==> src/rtl/xor_path_sched.sv <==
// rtl/xor_path_sched.sv - two-channel round-robin scheduler sharing one XOR dut between FIFO pairs
// Optional sticky credit-overflow flag: define XOR_PATH_SCHED_ERR_EN
module xor_path_sched #(
   parameter int DUT_LAT   = 1,
   parameter int OUT_DEPTH = 8
) (
   input  logic       clk,
   input  logic       rst,
   input  logic       en,
   input  logic [1:0] in_empty,
   input  logic [1:0] in_data0,
   input  logic [1:0] in_data1,
   output logic [1:0] in_rd_en,
   output logic       dut_a,
   output logic       dut_b,
   input  logic       dut_out,
   output logic [1:0] out_wr_en,
   output logic       out_din,
   input  logic [1:0] out_rd,
   output logic       busy,
   output logic       err
);

   localparam int CW = $clog2(OUT_DEPTH + 1);
   localparam logic [CW-1:0] CMAX = CW'(OUT_DEPTH);

   typedef enum logic [1:0] {IDLE, RUN, DRAIN} state_t;

   state_t            state;
   logic              lp;
   logic [CW-1:0]     credit [2];
   logic [DUT_LAT:0]  tag_v;
   logic [DUT_LAT:0]  tag_id;

   logic [1:0]        elig;
   logic [1:0]        grant;
   logic [1:0]        full;
   logic [1:0]        inc;
   logic              issue;
   logic              pending;

   always_comb begin
      issue = (state == RUN) && en;
      for (int ch = 0; ch < 2; ch++) begin
         full[ch] = (credit[ch] == CMAX);
         elig[ch] = !in_empty[ch] && (credit[ch] != '0);
         inc[ch]  = out_rd[ch] && !full[ch];
      end
      grant = 2'b00;
      if (issue) begin
         if (elig[0] && (!elig[1] || lp))
            grant = 2'b01;
         else if (elig[1])
            grant = 2'b10;
      end
   end

   // Ops still in the line after this edge; the last stage retires this cycle.
   assign pending   = |tag_v[DUT_LAT-1:0];
   assign in_rd_en  = grant;
   assign out_wr_en = {tag_v[DUT_LAT] & tag_id[DUT_LAT], tag_v[DUT_LAT] & ~tag_id[DUT_LAT]};
   assign out_din   = tag_v[DUT_LAT] & dut_out;

   always_ff @(posedge clk or negedge rst) begin
      if (!rst) begin
         state  <= IDLE;
         busy   <= 1'b0;
         lp     <= 1'b1;
         dut_a  <= 1'b0;
         dut_b  <= 1'b0;
         tag_v  <= '0;
         tag_id <= '0;
         for (int ch = 0; ch < 2; ch++)
            credit[ch] <= CMAX;
      end else begin
         tag_v  <= {tag_v[DUT_LAT-1:0], |grant};
         tag_id <= {tag_id[DUT_LAT-1:0], grant[1]};
         if (|grant) begin
            {dut_a, dut_b} <= grant[1] ? in_data1 : in_data0;
            lp             <= grant[1];
         end
         for (int ch = 0; ch < 2; ch++) begin
            if (inc[ch] && !grant[ch])
               credit[ch] <= credit[ch] + CW'(1);
            else if (grant[ch] && !inc[ch])
               credit[ch] <= credit[ch] - CW'(1);
         end
         case (state)
            IDLE: begin
               if (en) begin
                  state <= RUN;
                  busy  <= 1'b1;
               end
            end
            RUN: begin
               if (!en) begin
                  state <= pending ? DRAIN : IDLE;
                  busy  <= pending;
               end
            end
            DRAIN: begin
               if (en) begin
                  state <= RUN;
                  busy  <= 1'b1;
               end else if (!pending) begin
                  state <= IDLE;
                  busy  <= 1'b0;
               end
            end
            default: begin
               state <= IDLE;
               busy  <= 1'b0;
            end
         endcase
      end
   end

`ifdef XOR_PATH_SCHED_ERR_EN
   always_ff @(posedge clk or negedge rst) begin
      if (!rst)
         err <= 1'b0;
      else if (|(out_rd & full))
         err <= 1'b1;
   end
`else
   assign err = 1'b0;
`endif

endmodule

==> config.mk <==
export PLATFORM = asap7
export DESIGN_NAME = xor_path_sched
export DESIGN_NICKNAME = d
export VERILOG_FILES = /design/src/rtl/xor_path_sched.sv
export SDC_FILE = /design/constraint.sdc
export NUM_CORES = 1
export LEC_CHECK = 0
export BUFFER_PORTS_ARGS = -buffer_cell BUFx2_ASAP7_75t_R
export CELL_PAD_IN_SITES_DETAIL_PLACEMENT = 1
export CELL_PAD_IN_SITES_GLOBAL_PLACEMENT = 2
export CORE_UTILIZATION = 40
export CORNER = BC
export DETAILED_ROUTE_END_ITERATION = 8
export PLACE_DENSITY = 0.94
export SLEW_MARGIN = 20
export SYNTH_ARGS = -nofsm -noshare
export SYNTH_HDL_FRONTEND = slang
export SYNTH_SLANG_ARGS = --single-unit
==> constraint.sdc <==
# times in ps, capacitances in fF
create_clock -name clk -period 500 [get_ports clk]
set_input_delay 50 -clock clk [delete_from_list [all_inputs] [get_ports clk]]
set_output_delay 50 -clock clk [all_outputs]
set_load 2 [all_outputs]
==> Flow_metrics.wiki, run 1 <==
{| class="wikitable"
! Metric !! Value
|-
| Hold WC Path Type || primary input to async pin
|-
| Number of different library cells in the post-synthesis netlist || 26
|-
| Total via count after detailed routing || 968
|-
| Worst flop-to-flop path startpoint || credit[2]
|-
| Nets || 154
|-
| Total congestion overflow after global routing || 0
|-
| Initial standard-cell utilization of the core || 41.8%
|-
| Length in cells of the worst reg-to-reg path || 8
|-
| Wire length on M2 || 95 um
|-
| Area leader, netlist || DFFASRHQNx1
|-
| Power density normalized to cell area || 12700 mW/mm2
|-
| Final clock period utilization by the worst path || 52.4%
|-
| Unrepaired setup endpoints after global routing || no
|-
| Number of buffers on the longest clock path || 2
|-
| Max Slew Vio Count || 0
|-
| Register cell area after layout || 6.82 um2
|-
| Share of power burned in registers || 42.1%
|-
| Synth-to-layout area growth || 23.7%
|-
| Die ar. || 66.4 um2
|-
| Worst slew pin tran || 61.8 ps
|-
| Total negative slack for setup checks || 0 ps
|-
| Hold Fails Final Rpt || 0
|-
| Die H || 8.15 um
|-
| Cells taking the most area after synthesis || DFFASRHQNx1 45%, OA21x2 9.4%, XNOR2x2 5.3%
|-
| Arrival @ worst endpoint || 212 ps
|-
| Required time worst endpoint || 450 ps
|-
| Power spent charging and discharging nets || 89.5 uW
|-
| Total chip power || 237 uW
|-
| Largest fanout on the critical path || 8
|-
| Detailed router's first-iteration violation count || 8
|-
| Number of top-level pins || 21
|-
| Placer congestion estimate || 0.477
|-
| Sequential fraction of the synthesis area || 45.1%
|-
| Global-route total usage across every layer || 5.21%
|-
| Final worst slack || 238 ps
|-
| Top FF cell, synth || DFFASRHQNx1
|-
| Critical path endpoint category || output port
|-
| Number of global-route vias before repair || 1054
|-
| Worst flop-to-flop path endpoint || credit[2]
|-
| Relative slew slack || 80.7%
|-
| Crit path launch type || flip-flop
|-
| CTS root buffer || BUFx2
|-
| DPL Wire Length || 219 um
|-
| Number of CTS-inserted buffers || 3
|-
| Area of the core || 36.2 um2
|-
| Clock Pin Slew Worst Setup and Hold Paths || 23 ps
|-
| Post-route antenna net violation count || 0
|-
| Highest attainable clock frequency || 3820 MHz
|-
| Post-synthesis register bit count || 18
|-
| Outcome || complete, no violations
|-
| Global-route wire length before repair || 446 um
|-
| Number of warning messages in the yosys log || 1
|-
| Clock network fraction of total power || 14.4%
|-
| Count of buffers from port buffering || 19
|-
| Buffers and inverters on the worst path || 1
|-
| Site Rows || 22
|-
| Slowest library cell on the worst path || DFFASRHQNx1
|-
| Biggest cell delay along the critical path || 58 ps
|-
| Average size of a mapped cell || 0.150 um2
|-
| Top-area cell type share of the netlist area || 45.1%
|-
| Maximum Capacitance Violations || 0
|-
| Clock latency on the worst-skew pair || 33 ps
|-
| Width of the die || 8.15 um
|-
| Count of hold-fix buffers inserted at cts || 0
|-
| Critical path start-end classification || flip-flop to output port
|-
| Total wire length after detailed routing || 263 um
|-
| Maximum VDD drop || 2.70 mV
|-
| Cell type group with the largest total delay on the critical path || simple AND/OR/NAND/NOR gates
|-
| Setup violation total in the final timing report || 0
|-
| DR WL M3 || 140 um
|-
| Number of optimization iterations in the first detailed-route pass || 3
|-
| Place WS || 247 ps
|-
| Total M4 wirelength after detailed routing || 17 um
|-
| Sw Share || 37.7%
|-
| Antenna cell count || 0
|-
| Share of final-layout standard cells stronger than drive strength 1 || 37.4%
|-
| Minimum clock period after layout || 262 ps
|-
| Residual DRC || 0
|-
| Internal power consumption || 148 uW
|-
| Share of async-settable or async-resettable flops after synthesis || 100%
|-
| Number of H-tree branching levels || 1
|-
| Mean number of vias per cell || 5.29
|-
| Layout fillers || 249
|-
| Routed WL per cell || 1.44 um
|-
| Pleak || 9.11 nW
|-
| Number of clock sinks seen by CTS || 18
|-
| Area taken by multi-input logic gates || 7.22 um2
|-
| Worst clock skew || 2.30 ps
|-
| TritonCTS clock tree || built
|-
| Largest net degree at the start of global routing || 19
|-
| Post-synthesis instance area || 15.1 um2
|-
| Reg-to-reg slack, setup || 244 ps
|-
| Mapped Cells || 101
|-
| Portion of total power attributed to combinational logic || 43.5%
|-
| Quantity of gates resized following cts || 0
|-
| Critical path cell sequence || AND4x2, OR5x1, NOR2x1, BUFx2
|-
| Leading post-synthesis cells by instance count || 18 x DFFASRHQNx1, 18 x INVx1, 14 x OA21x2, 5 x NAND2x1, 5 x XNOR2x2
|-
| Post-CTS setup-driven buffer insertion count || 0
|}
## worst max path at each step
stage	startpoint	slack (ps)	cells after the start	end
2_1_floorplan	credit[4]	262	8	credit[7]
5_1_grt	credit[0]	233	4	in_rd_en[1]
3_3_place_gp	credit[2]	249	8	credit[2]
4_1_cts	credit[2]	237	4	in_rd_en[1]
6_report	credit[2]	238	4	in_rd_en[1]
3_5_place_dp	credit[2]	247	8	credit[2]
## worst register-to-register path, stage by stage, from the launching register on
cell,delay (ps)
DFFASRHQNx1,58
AND4x2,25
OR5x1,53
OAI21x1,29
FAx1,25
INVx1,11
OR4x2,13
OA21x2,17
XOR2x1,15
## layer usage
layer	track usage, %	vias up	part of all wire [%]
M6	0	0	0
M4	1.30	14	6.5
M2	10.1	532	36
M7	0	-	0
M5	2.27	0	3.8
M1	-	379	-
M3	11.6	43	53
## final cells by class
cell class	instances	area share [%]
tie cells	19	4.44
flip-flops and latches	18	36.4
repair buffers	19	7.40
multi-input cells	61	38.6
inverters	18	4.21
well taps	44	6.85
clock buffers	4	2.10
## through the flow
step	util, %	cell area, um2	instances	hold slack [ps]
global placement	50.6	18.3	179	31.0
finish	51.6	18.7	183	21.2
CTS	51.6	18.7	183	21.8
detailed placement	50.6	18.3	179	32.3
global route	51.6	18.7	183	21.4
floorplan	-	15.9	118	24.2
## state kept, by name, indices dropped and copies added (netlist names)
| signal | cells |
|---|---|
| dut_b | 1 |
| tag_v | 2 |
| state | 2 |
| busy | 1 |
| tag_id | 2 |
| credit | 8 |
| lp | 1 |
| dut_a | 1 |
## power by group through the flow
stage / logic, mW / registers, mW / clock network, mW
detailed placement: 0.104 / 0.102 / 0
finish: 0.103 / 0.100 / 0.0342
global placement: 0.102 / 0.101 / 0
global route: 0.108 / 0.102 / 0.0357
CTS: 0.104 / 0.100 / 0.0348
floorplan: 0.0912 / 0.0986 / 0
## placed cells by master (no fill, tap or decap), drive strengths merged
master     Yosys  routed
NOR3           2       2
NAND2          5       5
DFFASRHQN     18      18
INV           18      18
FA             2       2
AND3           2       2
NAND3          2       2
XOR2           3       3
OR5            3       3
XNOR2          5       5
NOR2           3       3
OA21          14      14
AND4           2       2
OR3            7       7
TIELO          1       1
BUF            2      23
OA22           1       1
AOI21          3       3
AND2           2       2
OR4            2       2
OR2            1       1
TIEHI          1      18
OAI21          2       2
## kinds of logic after synthesis
group / count (synthesis) / share of synthesized area [%]
buffers and inverters: 20 / 6.65
AO/OA/AOI/OAI: 20 / 14.3
adder cells (fa/ha/maj): 2 / 2.70
AND/OR/NAND/NOR: 31 / 22.0
flip-flops: 18 / 45.1
other: 2 / 0.578
XOR/XNOR: 8 / 8.77
Power figures use the tool's default switching activity.
==> inputs of run 2 (changes only) <==
--- a/config.mk
+++ b/config.mk
@@ -5,13 +5,14 @@
 export SDC_FILE = /design/constraint.sdc
 export NUM_CORES = 1
 export LEC_CHECK = 0
+export ABC_AREA = 1
 export BUFFER_PORTS_ARGS = -buffer_cell BUFx2_ASAP7_75t_R
 export CELL_PAD_IN_SITES_DETAIL_PLACEMENT = 1
 export CELL_PAD_IN_SITES_GLOBAL_PLACEMENT = 2
-export CORE_UTILIZATION = 40
+export CORE_UTILIZATION = 33
 export CORNER = BC
 export DETAILED_ROUTE_END_ITERATION = 8
-export PLACE_DENSITY = 0.94
+export PLACE_DENSITY = 0.85
 export SLEW_MARGIN = 20
 export SYNTH_ARGS = -nofsm -noshare
 export SYNTH_HDL_FRONTEND = slang
==> constraint.sdc (replaced) <==
# times in ps, capacitances in fF
create_clock -name clk -period 240 [get_ports clk]
set_input_delay 24 -clock clk [delete_from_list [all_inputs] [get_ports clk]]
set_output_delay 24 -clock clk [all_outputs]
set_load 2 [all_outputs]
==> run 2 against run 1 <==
Effect of this change:
- synthesized area up 12%
- worst hold slack lost 20 ps
- combinational power rose to 3.2 times the previous value
- cell area increased by 18%
- via count rose by 18%
- final cell count grew 26%
- clock power is 110% higher
==> Flow_metrics.wiki, run 2 <==
{| class="wikitable"
! Metric !! Value
|-
| Required time worst endpoint || 216 ps (-234 ps)
|-
| Nets || 194 (+26%)
|-
| Most frequent cell on the critical path || INVx2
|-
| Critical path start-end classification || flip-flop to output port
|-
| Top-count cell post-synth || INVx1
|-
| Cell type group with the largest total delay on the critical path || buffers and inverters
|-
| Initial standard-cell utilization of the core || 33.8% (-7.9 points)
|-
| Leading cell type in the layout, fill and taps excluded || INVx1
|-
| Cell Count, Final, Fillers Out || 231 (+26%)
|-
| Minimum clock period after layout || 229 ps
|-
| Count of buffers from port buffering || 19 (unchanged)
|-
| Post-synthesis instance area || 16.9 um2 (+12%)
|-
| Largest fanout on the critical path || 7 (-1)
|-
| Number of optimization iterations in the first detailed-route pass || 2 (-1)
|-
| Final clock period utilization by the worst path || 95.3%
|-
| Highest-count cells in the layout ignoring fill and taps || 27 x INVx1, 24 x BUFx2, 18 x DFFASRHQNx1, 18 x TIEHIx1, 13 x NOR2x1
|-
| Register cell area after layout || 6.82 um2 (unchanged)
|-
| Die H || 9.16 um (+12%)
|-
| TritonCTS clock tree || built
|-
| Area of the core || 50.0 um2 (+38%)
|-
| Total via count after detailed routing || 1143 (+18%)
|-
| Count of cell instances traversed by the critical path || 8 (+4)
|-
| Site Rows || 26 (+18%)
|-
| Worst flop-to-flop path startpoint || credit[6]
|-
| Largest register by flop count || credit
|-
| Leading post-synthesis cells by instance count || 27 x INVx1, 18 x DFFASRHQNx1, 13 x NOR2x1, 12 x NAND2x1
|-
| Number of different library cells in the post-synthesis netlist || 24 (-7.7%)
|-
| Length in cells of the worst reg-to-reg path || 10 (+2)
|-
| Worst clock skew || 2.84 ps (+0.544 ps)
|-
| Area leader, netlist || DFFASRHQNx1
|-
| Largest net degree at the start of global routing || 19 (unchanged)
|-
| Wire length on M2 || 104 um (+9.5%)
|-
| Clock latency on the worst-skew pair || 34 ps (about the same)
|-
| Synth-to-layout area growth || 30.5%
|-
| Launch instance of the worst min-delay path || in_data1[1]
|-
| Detailed router's first-iteration violation count || 8 (unchanged)
|-
| Outcome || complete, no violations
|-
| Worst flop-to-flop path endpoint || credit[7]
|-
| Width of the die || 9.16 um (+12%)
|-
| CTS root buffer || BUFx2
|-
| Post-Route Hold Slack || 1.14 ps (-20.0 ps)
|-
| Pleak || 10.5 nW (+15%)
|-
| Arrival @ worst endpoint || 205 ps (-7 ps)
|-
| Placer congestion estimate || 0.499 (+4.5%)
|-
| Clock Pin Slew Worst Setup and Hold Paths || 24 ps (+2 ps)
|-
| Hold Fails Final Rpt || 0 (unchanged)
|-
| Max Slew Vio Count || 0 (unchanged)
|-
| Crit path launch type || flip-flop
|-
| Critical path cell sequence || INVx2, AND3x4, INVx2, NOR2x1, BUFx3, INVx2, NOR2x2, BUFx2
|-
| Slowest library cell on the worst path || DFFASRHQNx1
|-
| Top layer used by detailed routing || M5
|-
| Buffers and inverters on the worst path || 5 (+4)
|-
| Area taken by multi-input logic gates || 8.53 um2 (+18%)
|-
| Number of global-route vias before repair || 1239 (+18%)
|-
| Number of CTS-inserted buffers || 3 (unchanged)
|-
| Hold WC Path Type || primary input to flip-flop
|-
| DPL Wire Length || 259 um (+18%)
|-
| Mapped Cells || 126 (+25%)
|-
| Quantity of gates resized following cts || 0 (unchanged)
|-
| Critical Path Source || state[0]
|-
| Unrepaired setup endpoints after global routing || no
|-
| Antenna cell count || 0 (unchanged)
|-
| Maximum Capacitance Violations || 0 (unchanged)
|-
| Total congestion overflow after global routing || 0 (unchanged)
|-
| Number of warning messages in the yosys log || 1 (unchanged)
|-
| Relative slew slack || 79.0% (-1.7 points)
|-
| Routed WL per cell || 1.36 um (-5.4%)
|-
| Post-route antenna net violation count || 0 (unchanged)
|-
| Power density normalized to cell area || 27100 mW/mm2 (+110%)
|-
| Residual DRC || 0 (unchanged)
|-
| Maximum VDD drop || 4.49 mV (+66%)
|-
| Number of placed cells counting well taps || 220 (+23%)
|-
| Setup violation total in the final timing report || 0 (unchanged)
|-
| Number of H-tree branching levels || 1 (unchanged)
|-
| DR WL M3 || 186 um (+33%)
|-
| Average size of a mapped cell || 0.134 um2 (-10%)
|-
| Reg-to-reg slack, setup || 12 ps (-232 ps)
|-
| Number of top-level pins || 21 (unchanged)
|-
| Worst min-delay path endpoint || dut_a
|-
| Post-synthesis register bit count || 18 (unchanged)
|-
| Share of final-layout standard cells stronger than drive strength 1 || 31.3% (-6.1 points)
|-
| Global-route wire length before repair || 532 um (+19%)
|-
| Worst slew pin tran || 67.4 ps (+5.54 ps)
|-
| Top FF cell, synth || DFFASRHQNx1
|-
| Sequential fraction of the synthesis area || 40.3% (-4.8 points)
|-
| Layout fillers || 339 (+36%)
|-
| Number of buffers on the longest clock path || 2 (unchanged)
|-
| Die ar. || 83.9 um2 (+26%)
|-
| Layout Utilization || 44.1% (-7.5 points)
|-
| Mean number of vias per cell || 4.95 (-6.5%)
|-
| Worst hold path stage count || 3
|-
| Total wire length after detailed routing || 314 um (+19%)
|-
| Share of async-settable or async-resettable flops after synthesis || 100% (unchanged)
|-
| Critical path endpoint category || output port
|-
| Highest attainable clock frequency || 4370 MHz
|-
| Top-area cell type share of the netlist area || 40.3% (-4.8 points)
|-
| Total M4 wirelength after detailed routing || 11 um (-35%)
|-
| Global-route total usage across every layer || 4.78% (-0.44 points)
|-
| Flip-flop count of the largest register after layout || 8 (unchanged)
|-
| Cells taking the most area after synthesis || DFFASRHQNx1 40%, INVx1 7.0%, NOR2x1 6.7%
|-
| Biggest cell delay along the critical path || 52 ps (-5 ps)
|-
| Number of clock sinks seen by CTS || 18 (unchanged)
|}
-- run 2: cell types whose count changed after synthesis, moves of 6 or more --
cell,before,now
OAI21x1,2,9
NOR2x1,3,13
INVx1,18,27
AOI21x1,3,9
NAND2x1,5,12
OA21x2,14,1
-- run 2: cell families after synthesis --
family | after synthesis | synth area share (%)
and+or+nand+nor | 38 | 23.2
AOI/OAI and AO/OA | 27 | 18.0
buffers and inverters | 32 | 8.79
xor gates and xnor gates | 7 | 6.80
adders and majority gates | 2 | 2.41
other | 2 | 0.517
DFF | 18 | 40.3
-- run 2: worst max path at each step --
stage	endpoint	slack, ps
floorplan	credit[7]	-4
global placement	credit[2]	14
detailed placement	credit[2]	8
CTS	in_rd_en[1]	4
global route	credit[2]	2
finish	in_rd_en[1]	11
-- run 2: repair_timing --
| action | in CTS | in global routing |
|---|---|---|
| endpoints found under the setup margin | 0 | 3 |
| hold buffers | 1 | 1 |
| setup buffers | 0 | 5 |
| hold endpoints to repair | 15 | 1 |
-- run 2: where the power goes --
group / switching [mW] / internal [mW]
Sequential: 0.0359 / 0.163
Combinational: 0.178 / 0.149
Clock: 0.0377 / 0.0357
-- run 2: final cells by class --
cell class	count	area share (%)
inverter	31	6.40
timing repair buffer	33	11.7
tie	19	3.76
multi-input combinational	74	38.6
clock buffer	4	1.78
tap	52	6.86
sequential	18	30.9
-- run 2: metal layers --
metal	track usage [%]	vias up
M3	11.0	32
M6	0	0
M4	1.20	15
M2	8.88	635
M5	1.85	0
M1	-	461
M7	0	-
-- run 2: tightest hold or removal path, stage by stage --
cell and delay, ps:
BUFx2 11, NOR2x1 7, OAI22x1 6
-- run 2: through the flow --
step                      power, mW  setup TNS (ps)  setup WS [ps]  instance area (um2)
after floorplan               0.459           -3.80          -3.80                 17.7
after global placement        0.512               0           14.2                 21.1
after detailed placement      0.518               0           8.46                 21.1
after CTS                     0.591               0           4.14                 21.6
after global routing          0.624               0           1.81                 22.1
final                         0.600               0           11.2                 22.1
==> inputs of run 3 (changes only) <==
--- a/config.mk
+++ b/config.mk
@@ -6,7 +6,7 @@
 export NUM_CORES = 1
 export LEC_CHECK = 0
 export ABC_AREA = 1
-export BUFFER_PORTS_ARGS = -buffer_cell BUFx2_ASAP7_75t_R
+export BUFFER_PORTS_ARGS = -buffer_cell BUFx3_ASAP7_75t_R
 export CELL_PAD_IN_SITES_DETAIL_PLACEMENT = 1
 export CELL_PAD_IN_SITES_GLOBAL_PLACEMENT = 2
 export CORE_UTILIZATION = 33
==> run 3 against run 2 <==
Effect of this change:
- count of clock-buffer cells in the layout unchanged
- worst hold slack lost 0.48 ps
- register-to-register slack worse by 2 ps
- flip-flop and latch count unchanged
- critical path type is now flip-flop to flip-flop
- critical endpoint is now credit[7]
- largest cell class unchanged
==> Flow_metrics.wiki, run 3 (synthesis results as in run 2) <==
{| class="wikitable"
! Metric !! Value
|-
| Outcome || complete, no violations
|-
| Number of global-route vias before repair || 1237 (-0.16%)
|-
| Hold Fails Final Rpt || 0 (unchanged)
|-
| Number of H-tree branching levels || 1 (unchanged)
|-
| Largest net degree at the start of global routing || 19 (unchanged)
|-
| Quantity of gates resized following cts || 0 (unchanged)
|-
| DPL Wire Length || 255 um (-1.4%)
|-
| Routed WL per cell || 1.30 um (-4.7%)
|-
| Relative slew slack || 80.4% (+1.5 points)
|-
| Cell type group with the largest total delay on the critical path || simple AND/OR/NAND/NOR gates
|-
| Number of top-level pins || 21 (unchanged)
|-
| Unrepaired setup endpoints after global routing || no
|-
| Number of buffers on the longest clock path || 2 (unchanged)
|-
| Post-route antenna net violation count || 0 (unchanged)
|-
| Share of final-layout standard cells stronger than drive strength 1 || 30.9% (-0.39 points)
|-
| Placer congestion estimate || 0.488 (-2.2%)
|-
| Critical path endpoint category || flip-flop
|-
| Site Rows || 26 (unchanged)
|-
| Length in cells of the worst reg-to-reg path || 10 (unchanged)
|-
| Worst flop-to-flop path startpoint || credit[6]
|-
| Clock latency on the worst-skew pair || 34 ps (about the same)
|-
| Detailed router's first-iteration violation count || 12 (+4)
|-
| Worst flop-to-flop path endpoint || credit[7]
|-
| Residual DRC || 0 (unchanged)
|-
| Initial standard-cell utilization of the core || 33.8% (unchanged)
|-
| Final clock period utilization by the worst path || 96.0% (+0.62 points)
|-
| Number of CTS-inserted buffers || 3 (unchanged)
|-
| Portion of total power attributed to combinational logic || 54.1% (-0.4 points)
|-
| Count of cell instances traversed by the critical path || 10 (+2)
|-
| Count of buffers from port buffering || 19 (unchanged)
|-
| Largest fanout on the critical path || 4 (-3)
|-
| Antenna cell count || 0 (unchanged)
|-
| Max Slew Vio Count || 0 (unchanged)
|-
| Synth-to-layout area growth || 31.4%
|-
| Critical Path Source || credit[6]
|-
| Flip-flop count of the largest register after layout || 8 (unchanged)
|-
| Total chip power || 593 uW (-1.2%)
|-
| Arrival @ worst endpoint || 254 ps (+49 ps)
|-
| Die H || 9.16 um (unchanged)
|-
| Crit path launch type || flip-flop
|-
| Mean number of vias per cell || 5.01 (+1.3%)
|-
| Worst slew pin tran || 62.6 ps (-4.73 ps)
|-
| Setup violation total in the final timing report || 0 (unchanged)
|-
| Clock Pin Slew Worst Setup and Hold Paths || 24 ps (about the same)
|-
| Internal power consumption || 345 uW (-0.93%)
|-
| Required time worst endpoint || 264 ps (+48 ps)
|-
| Number of optimization iterations in the first detailed-route pass || 2 (unchanged)
|-
| Maximum Capacitance Violations || 0 (unchanged)
|-
| Area of the core || 50.0 um2 (unchanged)
|-
| Power spent charging and discharging nets || 248 uW (-1.5%)
|-
| Place WS || 9.62 ps (+1.16 ps)
|-
| Highest attainable clock frequency || 4340 MHz (-0.64%)
|-
| Buffers and inverters on the worst path || 1 (-4)
|-
| Critical path destination || credit[7]
|-
| Biggest cell delay along the critical path || 56 ps (+4 ps)
|-
| Slowest library cell on the worst path || DFFASRHQNx1
|-
| Share of power burned in registers || 33.6% (+0.4 points)
|-
| Instance area after placement || 21.4 um2 (+1.3%)
|-
| Largest register by flop count || credit
|-
| Maximum VDD drop || 3.45 mV (-23%)
|-
| TritonCTS clock tree || built
|-
| Power density normalized to cell area || 26700 mW/mm2 (-1.8%)
|-
| Highest-count cells in the layout ignoring fill and taps || 27 x INVx1, 27 x BUFx3, 18 x DFFASRHQNx1, 18 x TIEHIx1, 13 x NOR2x1
|-
| Global-route wire length before repair || 522 um (-1.9%)
|-
| Total wire length after detailed routing || 298 um (-5.1%)
|-
| Reg-to-reg slack, setup || 10 ps (-2 ps)
|-
| Critical path cell sequence || NAND2x2, INVx2, AOI21x1, OAI21x1, OAI21x1, FAx1, AND2x2, NAND3x1, NAND2x1, XOR2x2
|-
| Post-route cell area || 22.2 um2 (+0.66%)
|-
| Worst clock skew || 2.53 ps (-0.316 ps)
|-
| Hold WC Path Type || primary input to async pin
|-
| Width of the die || 9.16 um (unchanged)
|-
| Minimum clock period after layout || 230 ps (+1.48 ps)
|-
| Critical path start-end classification || flip-flop to flip-flop
|-
| Pleak || 10.8 nW (+3.0%)
|-
| Number of clock sinks seen by CTS || 18 (unchanged)
|-
| Sw Share || 41.8% (-0.14 points)
|-
| Total congestion overflow after global routing || 0 (unchanged)
|-
| Total via count after detailed routing || 1153 (+0.87%)
|-
| Final worst slack || 9.71 ps (-1.48 ps)
|-
| Die ar. || 83.9 um2 (unchanged)
|-
| Most frequent cell on the critical path || OAI21x1
|-
| Clock network fraction of total power || 12.3% (about the same)
|-
| Nets || 193 (-0.52%)
|-
| Post-Route Hold Slack || 0.666 ps (-0.476 ps)
|-
| Global-route total usage across every layer || 4.76% (-0.014 points)
|-
| CTS root buffer || BUFx2
|}
[run 3: changes by cell type in the layout (fill, tap and decap cells not counted)]
cell	previous run	this run
BUFx2	24	8
BUFx3	12	27
[run 3: worst min-delay path by stage]
| stage | cells after the start | slack [ps] | startpoint | end |
|---|---|---|---|---|
| 2_1_floorplan | 0 | -2 | rst | credit[3] |
| 3_3_place_gp | 1 | 27 | rst | credit[5] |
| 3_5_place_dp | 1 | 27 | rst | credit[5] |
| 4_1_cts | 3 | 0.4 | in_data0[1] | dut_a |
| 5_1_grt | 2 | 0.6 | rst | credit[5] |
| 6_report | 2 | 0.7 | rst | credit[5] |
[run 3: area by class of cell]
class	instances	area, um2
clock buffers	4	0.394
multi-input cells	74	8.53
tie cells	19	0.831
inverters	31	1.41
well taps	52	1.52
fillers	347	27.8
repair buffers	32	2.73
flip-flops and latches	18	6.82
[run 3: power by group through the flow]
stage | Clock (mW) | Sequential (mW) | Combinational, mW
2_1_floorplan | 0 | 0.205 | 0.254
3_3_place_gp | 0 | 0.202 | 0.316
3_5_place_dp | 0 | 0.204 | 0.319
4_1_cts | 0.0744 | 0.200 | 0.322
5_1_grt | 0.0764 | 0.202 | 0.338
6_report | 0.0728 | 0.199 | 0.321
[run 3: metrics by stage]
| stage | cells | utilization (%) | TNS [ps] |
|---|---|---|---|
| after floorplan | 143 | - | -3.80 |
| after global placement | 220 | 42.7 | 0 |
| after detailed placement | 220 | 42.7 | 0 |
| after CTS | 228 | 44.1 | 0 |
| after global routing | 230 | 44.4 | 0 |
| final | 230 | 44.4 | 0 |
[run 3: worst reg2reg max path, delay by kind of cell (launching register included)]
family	cells	stage delay, ps
flops	1	56
xor+xnor	1	24
simple gates	4	61
fa+ha+maj	1	30
buf+inv	1	7
compound gates	3	44
[run 3: timing repair]
item                                   in CTS  in global routing
endpoints found under the hold margin      21                  1
setup buffers                               0                  1
hold buffers                                4                  1
setup endpoints to repair                   0                  1
[run 3: routing by layer]
layer  track usage (%)  wire length, um  share of wire (%)
M7                   0                0                  0
M6                   0                0                  0
M5                1.95               15                5.0
M4                1.15               13                4.4
M3                11.2              167                 56
M2                8.51              101                 34
